<file path="config.mk">
export PLATFORM = ihp-sg13g2
export DESIGN_NAME = decode_imm_sequencer
export DESIGN_NICKNAME = d
export VERILOG_FILES = /design/src/rtl/imm_extend.sv /design/src/rtl/decode_imm_sequencer.sv
export SDC_FILE = /design/constraint.sdc
export NUM_CORES = 1
export LEC_CHECK = 0
export BUFFER_PORTS_ARGS = -buffer_cell sg13g2_buf_2
export CORE_MARGIN = 17
export CORE_UTILIZATION = 28
export DETAILED_ROUTE_END_ITERATION = 10
export PLACE_DENSITY = 0.46
export REMOVE_ABC_BUFFERS = 1
export SLEW_MARGIN = 5
export SYNTH_ARGS = -nofsm -noshare
export SYNTH_HDL_FRONTEND = slang
export SYNTH_SLANG_ARGS = --single-unit
</file>
<file path="constraint.sdc">
create_clock -name clk -period 3.4 [get_ports clk]
set_input_delay 0.34 -clock clk [delete_from_list [all_inputs] [get_ports clk]]
set_output_delay 0.34 -clock clk [all_outputs]
set_load 0.01 [all_outputs]
</file>
<file path="src/rtl/imm_extend.sv">
// Immediate extender: builds the sign-extended XLEN immediate for a given
// immediate class from the instruction's upper bits.
`timescale 1ns/1ps

module imm_extend #(
   parameter int unsigned XLEN = 64
) (
   input  logic [31:7]     instr,
   input  logic [2:0]      immsrc,
   output logic [XLEN-1:0] imm
);

   localparam logic [2:0] SRC_I  = 3'd0;
   localparam logic [2:0] SRC_S  = 3'd1;
   localparam logic [2:0] SRC_B  = 3'd2;
   localparam logic [2:0] SRC_U  = 3'd3;
   localparam logic [2:0] SRC_J  = 3'd4;
   localparam logic [2:0] SRC_SH = 3'd5;

   logic signed [11:0] imm_i;
   logic signed [11:0] imm_s;
   logic signed [12:0] imm_b;
   logic signed [31:0] imm_u;
   logic signed [20:0] imm_j;

   assign imm_i = instr[31:20];
   assign imm_s = {instr[31:25], instr[11:7]};
   assign imm_b = {instr[31], instr[7], instr[30:25], instr[11:8], 1'b0};
   assign imm_u = {instr[31:12], 12'b0};
   assign imm_j = {instr[31], instr[19:12], instr[20], instr[30:21], 1'b0};

   // Select and sign-extend the immediate for the requested class
   always_comb begin
      imm = XLEN'(imm_i);
      case (immsrc)
         SRC_I, SRC_SH: imm = XLEN'(imm_i);
         SRC_S:         imm = XLEN'(imm_s);
         SRC_B:         imm = XLEN'(imm_b);
         SRC_U:         imm = XLEN'(imm_u);
         SRC_J:         imm = XLEN'(imm_j);
         default:       imm = XLEN'(imm_i);
      endcase
   end

endmodule

</file>
<file path="src/rtl/decode_imm_sequencer.sv">
// Decode front end: classifies fetched opcodes into an immediate class,
// extends the immediate, and holds up to two instructions in a skid buffer
// so ReadyF is a flop. Optional counters enabled by DECODE_PERF_CNT_EN.
// XLEN must be 32 or 64.
`timescale 1ns/1ps

module decode_imm_sequencer #(
   parameter int unsigned XLEN      = 64,
   parameter int unsigned WORD_SIZE = 32
) (
   input  logic                 clk,
   input  logic                 reset,
   input  logic [WORD_SIZE-1:0] InstrF,
   input  logic                 ValidF,
   output logic                 ReadyF,
   input  logic                 FlushD,
   output logic [WORD_SIZE-1:0] InstrD,
   output logic [2:0]           ImmSrcD,
   output logic [XLEN-1:0]      ImmD,
   output logic                 ImmUsedD,
   output logic                 IllegalD,
   output logic                 ValidD,
   input  logic                 ReadyE
`ifdef DECODE_PERF_CNT_EN
   ,
   output logic [31:0]          AcceptCnt,
   output logic [31:0]          StallCnt
`endif
);

   localparam logic [2:0] SRC_I  = 3'd0;
   localparam logic [2:0] SRC_S  = 3'd1;
   localparam logic [2:0] SRC_B  = 3'd2;
   localparam logic [2:0] SRC_U  = 3'd3;
   localparam logic [2:0] SRC_J  = 3'd4;
   localparam logic [2:0] SRC_SH = 3'd5;

   localparam int unsigned SHW = $clog2(XLEN);
   localparam logic [XLEN-1:0] SHAMT_MASK   = XLEN'((64'd1 << SHW) - 64'd1);
   localparam logic [XLEN-1:0] SHAMT_MASK_W = XLEN'(32'h1F);

   typedef enum logic [1:0] {EMPTY, ONE, FULL} state_t;

   typedef struct packed {
      logic [WORD_SIZE-1:0] instr;
      logic [2:0]           src;
      logic [XLEN-1:0]      imm;
      logic                 used;
      logic                 illegal;
   } entry_t;

   state_t          state;
   entry_t          head;
   entry_t          skid;
   entry_t          in_entry;
   logic [2:0]      cls_src;
   logic            cls_used;
   logic            cls_illegal;
   logic            cls_shw;
   logic [XLEN-1:0] ext_imm;
   logic            accept;
   logic            retire;

   assign accept = ValidF & ReadyF;
   assign retire = ValidD & ReadyE;

   // Opcode classification of the incoming instruction
   always_comb begin
      cls_src     = SRC_I;
      cls_used    = 1'b0;
      cls_illegal = 1'b0;
      cls_shw     = 1'b0;
      case (InstrF[6:0])
         7'b0010011: begin
            cls_used = 1'b1;
            if (InstrF[13:12] == 2'b01) cls_src = SRC_SH;
         end
         7'b0011011: begin
            cls_used = 1'b1;
            cls_shw  = 1'b1;
            if (InstrF[13:12] == 2'b01) cls_src = SRC_SH;
         end
         7'b0000011, 7'b1100111, 7'b1110011, 7'b0001111: cls_used = 1'b1;
         7'b0100011: begin cls_used = 1'b1; cls_src = SRC_S; end
         7'b0110111, 7'b0010111: begin cls_used = 1'b1; cls_src = SRC_U; end
         7'b1101111: begin cls_used = 1'b1; cls_src = SRC_J; end
         7'b1100011: begin cls_used = 1'b1; cls_src = SRC_B; end
         7'b0110011, 7'b0111011: cls_used = 1'b0;
         default: cls_illegal = 1'b1;
      endcase
   end

   imm_extend #(.XLEN(XLEN)) u_ext (
      .instr  (InstrF[31:7]),
      .immsrc (cls_src),
      .imm    (ext_imm)
   );

   // Assemble the entry to be registered; shift amounts keep only the shamt field
   always_comb begin
      in_entry.instr   = InstrF;
      in_entry.src     = cls_src;
      in_entry.used    = cls_used;
      in_entry.illegal = cls_illegal;
      in_entry.imm     = '0;
      if (cls_used) begin
         if (cls_src == SRC_SH)
            in_entry.imm = ext_imm & (cls_shw ? SHAMT_MASK_W : SHAMT_MASK);
         else
            in_entry.imm = ext_imm;
      end
   end

   // Skid-buffer sequencer: head is the output register, skid the second entry
   always_ff @(posedge clk or negedge reset) begin
      if (!reset) begin
         state  <= EMPTY;
         head   <= '0;
         skid   <= '0;
         ValidD <= 1'b0;
         ReadyF <= 1'b1;
      end else if (FlushD) begin
         state  <= EMPTY;
         ValidD <= 1'b0;
         ReadyF <= 1'b1;
      end else begin
         case (state)
            EMPTY: begin
               if (accept) begin
                  head   <= in_entry;
                  ValidD <= 1'b1;
                  state  <= ONE;
               end
            end
            ONE: begin
               if (accept && retire) begin
                  head <= in_entry;
               end else if (accept) begin
                  skid   <= in_entry;
                  state  <= FULL;
                  ReadyF <= 1'b0;
               end else if (retire) begin
                  ValidD <= 1'b0;
                  state  <= EMPTY;
               end
            end
            FULL: begin
               if (retire) begin
                  head   <= skid;
                  state  <= ONE;
                  ReadyF <= 1'b1;
               end
            end
            default: begin
               state  <= EMPTY;
               ValidD <= 1'b0;
               ReadyF <= 1'b1;
            end
         endcase
      end
   end

   assign InstrD   = head.instr;
   assign ImmSrcD  = head.src;
   assign ImmD     = head.imm;
   assign ImmUsedD = head.used;
   assign IllegalD = head.illegal;

`ifdef DECODE_PERF_CNT_EN
   // Saturating accept and stall counters; unaffected by flush
   always_ff @(posedge clk or negedge reset) begin
      if (!reset) begin
         AcceptCnt <= '0;
         StallCnt  <= '0;
      end else begin
         if (accept && (AcceptCnt != 32'hFFFF_FFFF))
            AcceptCnt <= AcceptCnt + 32'd1;
         if (ValidF && !ReadyF && (StallCnt != 32'hFFFF_FFFF))
            StallCnt <= StallCnt + 32'd1;
      end
   end
`endif

endmodule

</file>
==> impl_metrics.csv, run 1 <==
group,metric,value,unit
run_status,run_status,"complete, but fails checks",
run_status,failed_checks,"max-fanout violations",
timing,max-slew-margin-rel,0.802,
placement,dp_worst_setup_slack,1.31,ns
final_layout,antenna-diode-count,0,
pwr,maximum_ir_drop_on_the_vdd_rail,5.53,mV
final_layout,drive_gt1_frac,0.210,
clock_network,ctsHoldBuffers,0,
pwr,power_density,389,nW/um^2
drt,via_count,5700,
placement,place.detailed.hpwl,22.4,mm
logic_synthesis,syn-cell-area,12800,sq um
final_layout,layout.core_utilization,0.341,
grt,global_routing_usage_summed_across_all_routing_layers,0.0630,
final_layout,mostFrequentLayoutCells,"dfrbpq_1 (142), buf_2 (139), buf_1 (96)",
floorplanning,die_height,248,um
clock_network,clock_sink_count,142,
floorplanning,die_x,248,um
logic_synthesis,yosys.cell_types.count,32,
clock_network,cts_inserted_buffers,49,
pwr,net_switching_power,1.23,mW
floorplanning,tapcell.inserted,0,
logic_synthesis,synth_warn,1,
timing,final_count_of_negative_setup_slack_endpoints,0,
clock_network,root_buffer,"buf_8",
placement,io_buffers,139,
pwr,power_frac_clock,0.336,
grt,antenna_found_initial,0,
pwr,seq_power_share,0.516,
grt,grt_pass1_vias,6207,
drt,drt-wirelength-per-cell,30.5,um
pwr,p_int,4.76,mW
logic_synthesis,ys_seq_elements,142,
final_layout,final_common_cell,"dfrbpq_1",
final_layout,instances_no_fill,949,
drt,initial_detailed_routing_violation_count,229,
final_layout,layout.nets,974,
final_layout,fill_cells,2977,
timing,finalHoldViolCount,0,
placement,numPlacedInstances,886,
timing,summed_negative_setup_slack_over_all_endpoints,0,ns
critical_path,worst_reg_to_reg_path_cell_count,9,
drt,detail_route.first_pass.iterations,5,
floorplanning,design.portCount,140,
clock_network,cts.repair.resized,0,
grt,grt_max_degree,17,
critical_path,crit_chain,"nor2b_1 -> nand2_1 -> a21o_1 -> buf_1 -> buf_1 -> buf_1 -> buf_1 -> a21oi_1 -> a22oi_1",
pwr,final_total_power,5.99,mW
critical_path,setup.worst_path.class,"flip-flop to flip-flop",
critical_path,worstPathArrival,2.25,ns
placement,finalWeightedCongestion,0.484,
timing,worstMarginPinSlew,0.496,ns
clock_network,cts_tree,"built",
clock_network,clk_pin_slew,0.03,ns
grt,grt_overflow_total,0,
logic_synthesis,postSynthCellCount,745,
timing,worst_case_setup_margin_in_the_final_layout,1.40,ns
clock_network,h_tree_levels,5,
grt,wire_length_of_the_first_global_routing_pass,44.1,mm
logic_synthesis,seq_area_frac_synth,0.544,
pwr,power_frac_comb,0.147,
drt,via_per_inst,6.01,
drt,route.antenna.remaining_nets,0,
clock_network,cts_max_path_buffers,3,
logic_synthesis,synth_flop_cell,"dfrbpq_1",
critical_path,worstPathMaxFanout,8,
run,maxCapViolCount,0,
critical_path,most_frequent_cell_on_the_critical_path,"buf_1",
min_path,worst_hold_path_type,"input port to flip-flop",
critical_path,critical_path_depth,9,
timing,unrepaired_setup_endpoints_after_global_routing,"no",
floorplanning,number_of_rows_in_the_core_area,56,
critical_path,startpoint_type,"flip-flop",
timing,skew,0.00470,ns
timing,max_freq,500,MHz
critical_path,worst_path_max_stage_delay,0.38,ns
critical_path,cpMaxStageDelayCell,"nor2b_1",
final_layout,areaGrowthSynthToFinish,20.5,%
clock_network,clock_latency_of_the_later_clocked_register_in_the_worst_skew_pair,0.37,ns
drt,route.detailed.drc,0,
logic_synthesis,avgSynthCellArea,17.2,sq um
critical_path,critical-path-top-delay-family,"buffers and inverters",
floorplanning,coreArea,45100,sq um
pwr,power.static_leakage,1940,nW
critical_path,worst-endpoint-required,3.65,ns
drt,totalWireLength,28.9,mm
min_path,min_path_cells,2,
timing,timing_max_transition_violations_final,0,
critical_path,worstPathBufferInverterCount,4,
floorplanning,initial_core_util,0.283,
critical_path,end_kind,"flip-flop",
clock_network,post-cts-setup-buffers,0,
pwr,netSwitchingFraction,0.206,
timing,fanout_violations,1,
timing,timing.final.crit_share,0.589,
timing,final_min_period,2.00,ns
floorplanning,area_enclosed_by_the_die_boundary,61300,sq um
metrics by stage:
step / hold WS, ns / instance area [sq um]
after floorplan: 0.262 / 11900
after global placement: 0.271 / 13800
after detailed placement: 0.275 / 13800
after CTS: 0.106 / 15400
after global routing: 0.114 / 15400
final: 0.142 / 15400
power by group through the flow:
stage / clock network [mW] / registers, mW / logic, mW
2_1_floorplan: 0 / 3.16 / 0.357
3_3_place_gp: 0 / 3.11 / 0.905
3_5_place_dp: 0 / 3.12 / 0.906
4_1_cts: 2.04 / 3.10 / 0.909
5_1_grt: 2.13 / 3.14 / 0.993
6_report: 2.02 / 3.09 / 0.884
synth_stat cells, types with 17 or more instances:
| library cell | count | area share |
|---|---|---|
| nand3_1 | 20 | 0.014 |
| o21ai_1 | 91 | 0.065 |
| nor2b_1 | 20 | 0.014 |
| buf_2 | 28 | 0.020 |
| mux2_1 | 40 | 0.057 |
| a22oi_1 | 40 | 0.034 |
| buf_1 | 51 | 0.029 |
| dfrbpq_1 | 142 | 0.54 |
| nand2_1 | 94 | 0.053 |
| inv_1 | 37 | 0.016 |
| nor2_1 | 17 | 0.0097 |
| and2_1 | 36 | 0.026 |
| a21oi_1 | 55 | 0.039 |
path summary, 6_finish.rpt:
kind	slack, ns	to	start
min reg2reg	0.28	skid[10]	skid[10]
max in group asynchronous	2.26	ImmD[62]	reset
max	1.40	ImmD[1]	state[1]
min in group asynchronous	0.22	ImmD[26]	reset
max reg2reg	1.40	ImmD[1]	state[1]
min	0.14	state[1]	ReadyE
registers in the layout, indices dropped and copies added (netlist names):
signal	flops
state	2
ImmUsedD	1
ReadyF	1
ValidD	1
skid	69
ImmSrcD	3
ImmD	32
InstrD	32
IllegalD	1
layer usage:
layer | routed length [um] | track usage | share of wire | vias up
Metal2 | 14900 | 0.148 | 0.52 | 2638
Metal1 | - | - | - | 3021
Metal3 | 13800 | 0.108 | 0.48 | 39
Metal5 | 7 | 0 | 0.00024 | -
Metal4 | 154 | 0 | 0.0053 | 2
kinds of logic after synthesis:
logic type,Yosys count,synth area share
AND/OR/NAND/NOR,226,0.153
XOR/XNOR,1,0.00114
flip-flops,142,0.544
multiplexers,41,0.0583
buffers and inverters,131,0.0873
AO/OA/AOI/OAI,204,0.156
final cells by class:
| cell class | instances | area, sq um | area share |
|---|---|---|---|
| sequential | 142 | 6960 | 0.452 |
| clock inverter | 14 | 76.2 | 0.00495 |
| timing repair buffer | 235 | 1960 | 0.127 |
| clock buffer | 49 | 1500 | 0.0976 |
| multi-input combinational | 472 | 4710 | 0.306 |
| inverter | 37 | 201 | 0.0131 |
Power figures use the tool's default switching activity.
==> run 2, diff against run 1 <==
--- a/config.mk
+++ b/config.mk
@@ -5,6 +5,7 @@
 export SDC_FILE = /design/constraint.sdc
 export NUM_CORES = 1
 export LEC_CHECK = 0
+export ABC_AREA = 1
 export BUFFER_PORTS_ARGS = -buffer_cell sg13g2_buf_2
 export CORE_MARGIN = 17
 export CORE_UTILIZATION = 28
==> constraint.sdc (replaced) <==
create_clock -name clk -period 1.9 [get_ports clk]
set_input_delay 0.19 -clock clk [delete_from_list [all_inputs] [get_ports clk]]
set_output_delay 0.19 -clock clk [all_outputs]
set_load 0.01 [all_outputs]
==> impl_metrics.csv, run 2 <==
group,metric,value,unit
run_status,run_status,"complete, but fails checks",
run_status,failed_checks,"max-fanout violations",
final_layout,largest_reg_flops,69,
pwr,power.static_leakage,1920,nW
final_layout,antenna-diode-count,0,
grt,top_usage_layer,"Metal2",
critical_path,cpMaxStageDelayCell,"dfrbpq_1",
logic_synthesis,yosys.cell_types.count,27,
timing,fanout_violations,1,
clock_network,cts.repair.resized,0,
timing,timing_max_transition_violations_final,0,
grt,global_route_track_usage_on_metal3,0.108,
pwr,seq_power_share,0.493,
critical_path,critical-path-top-delay-family,"buffers and inverters",
logic_synthesis,yosysTopAreaCell,"dfrbpq_1",
clock_network,cts_tree,"built",
grt,grt_pass1_vias,6369,
floorplanning,design.portCount,140,
timing,timing.final.crit_share,0.821,
pwr,netSwitchingFraction,0.241,
critical_path,setup.worst_path.class,"flip-flop to flip-flop",
critical_path,worst-endpoint-required,2.14,ns
floorplanning,tapcell.inserted,0,
clock_network,clk_pin_slew,0.02,ns
clock_network,cts_inserted_buffers,49,
pwr,power_density,794,nW/um^2
floorplanning,coreArea,45100,sq um
timing,final_min_period,1.56,ns
grt,global_routing_usage_summed_across_all_routing_layers,0.0618,
grt,grt_max_degree,17,
drt,via_count,5963,
critical_path,worstPathMaxFanout,8,
final_layout,mostFrequentLayoutCells,"nand2_1 (171), buf_2 (149), dfrbpq_1 (142)",
grt,wire_length_of_the_first_global_routing_pass,43.3,mm
timing,final_count_of_negative_setup_slack_endpoints,0,
floorplanning,die_height,248,um
floorplanning,area_enclosed_by_the_die_boundary,61400,sq um
timing,max-slew-margin-rel,0.893,
pwr,power_frac_comb,0.219,
logic_synthesis,synth_area_leaders,"dfrbpq_1 (54%), nand2_1 (9.7%), o21ai_1 (6.2%)",
drt,route.detailed.drc,0,
critical_path,startpoint_type,"flip-flop",
logic_synthesis,ys_seq_elements,142,
drt,route.antenna.remaining_nets,0,
min_path,worst_hold_path_type,"input port to flip-flop",
clock_network,cts_max_path_buffers,3,
final_layout,drive_gt1_frac,0.222,
timing,unrepaired_setup_endpoints_after_global_routing,"no",
final_layout,registers.top_by_ff_count,"skid",
grt,metal2_usage,0.142,
placement,io_buffers,139,
drt,initial_detailed_routing_violation_count,198,
logic_synthesis,avgSynthCellArea,15.6,sq um
critical_path,worst_path_max_stage_delay,0.22,ns
placement,place.detailed.hpwl,21.7,mm
pwr,net_switching_power,3.02,mW
logic_synthesis,synth_flop_cell,"dfrbpq_1",
logic_synthesis,synth_most_common_cell,"nand2_1",
clock_network,clock_latency_of_the_later_clocked_register_in_the_worst_skew_pair,0.37,ns
drt,detail_route.first_pass.iterations,4,
pwr,p_int,9.52,mW
floorplanning,die_x,248,um
drt,drt-wirelength-per-cell,27.1,um
final_layout,layout.core_utilization,0.350,
timing,skew,0.00438,ns
clock_network,h_tree_levels,5,
timing,max_freq,641,MHz
grt,grt_overflow_total,0,
pwr,power_frac_clock,0.288,
final_layout,final_common_cell,"nand2_1",
clock_network,root_buffer,"buf_8",
logic_synthesis,postSynthCellCount,819,
pwr,final_total_power,12.5,mW
critical_path,crit_chain,"inv_2 -> nor3_1 -> inv_1 -> nor2_1 -> inv_1 -> o21ai_1 -> nand2_1 -> buf_2 -> buf_1 -> buf_1 -> a21oi_1 -> a22oi_1",
logic_synthesis,synthTopCellsByCount,"nand2_1 (171), dfrbpq_1 (142), o21ai_1 (88)",
timing,finalHoldViolCount,0,
floorplanning,number_of_rows_in_the_core_area,56,
grt,antenna_found_initial,0,
timing,worstMarginPinSlew,0.268,ns
critical_path,worstPathArrival,1.80,ns
logic_synthesis,synth_top_area_frac,0.543,
logic_synthesis,syn-cell-area,12800,sq um
drt,totalWireLength,28.5,mm
pwr,maximum_ir_drop_on_the_vdd_rail,11.9,mV
drt,via_per_inst,5.66,
final_layout,layout.nets,1078,
final_layout,areaGrowthSynthToFinish,23.4,%
floorplanning,initial_core_util,0.284,
logic_synthesis,synth_warn,1,
grt,grt.metal4_usage,0,
clock_network,clock_sink_count,142,
critical_path,worstPathBufferInverterCount,6,
critical_path,end_kind,"flip-flop",
run,maxCapViolCount,0,
placement,finalWeightedCongestion,0.486,
logic_synthesis,seq_area_frac_synth,0.543,
-- run 2: final timing paths --
| check | to | slack [ns] | cells past startpoint | from |
|---|---|---|---|---|
| max | ImmD[16] | 0.34 | 12 | state[0] |
| min | skid[82] | 0.02 | 3 | InstrF[13] |
| max reg2reg | ImmD[16] | 0.34 | 12 | state[0] |
| min reg2reg | InstrD[27] | 0.28 | 2 | InstrD[27] |
| max in group asynchronous | skid[64] | 1.22 | 3 | reset |
| min in group asynchronous | InstrD[3] | 0.20 | 2 | reset |
-- run 2: worst register-to-register path, stage by stage (launching register included) --
cell      delay [ns]
dfrbpq_1        0.22
inv_2           0.04
nor3_1          0.13
inv_1           0.07
nor2_1          0.06
inv_1           0.07
o21ai_1         0.10
nand2_1         0.11
buf_2           0.14
buf_1           0.16
buf_1           0.17
a21oi_1         0.09
a22oi_1         0.07
-- run 2: logic make-up after synthesis --
logic type	Yosys count	share of synthesized area
muxes	23	0.0326
buffers and inverters	164	0.0989
AOI/OAI and AO/OA	199	0.148
DFF	142	0.543
and+or+nand+nor	291	0.178
-- run 2: area by class of cell --
type,count,area [sq um]
clock buffer,49,1500
clock inverter,14,76.2
timing repair buffer,256,2240
inverter,79,443
sequential,142,6960
multi-input combinational,513,4580
fill,2981,29300
-- run 2: what timing repair did --
action,4_1_cts,5_1_grt
hold buffers,6,1
setup buffers,0,0
hold endpoints to repair,6,1
-- run 2: metal layers --
metal | vias up | wire [um]
Metal5 | - | 0
Metal2 | 2713 | 14200
Metal4 | 0 | 316
Metal1 | 3207 | -
Metal3 | 43 | 13900
-- run 2: power groups by stage --
stage / Combinational [mW] / Clock (mW) / Sequential [mW]
after floorplan: 1.32 / 0 / 6.40
after global placement: 2.81 / 0 / 6.22
after detailed placement: 2.81 / 0 / 6.23
after CTS: 2.83 / 3.67 / 6.21
after global routing: 3.13 / 3.82 / 6.29
final: 2.75 / 3.62 / 6.18
-- run 2: metrics by stage --
step	setup slack [ns]	setup TNS [ns]	area (sq um)	cells	hold WS [ns]
detailed placement	0.303	0	14100	983	0.280
finish	0.339	0	15800	1053	0.0245
floorplan	-1.92	-237.32	12000	734	0.278
global route	0.179	0	15800	1053	0.0200
global placement	0.312	0	14100	983	0.277
CTS	0.367	0	15800	1052	0.000504
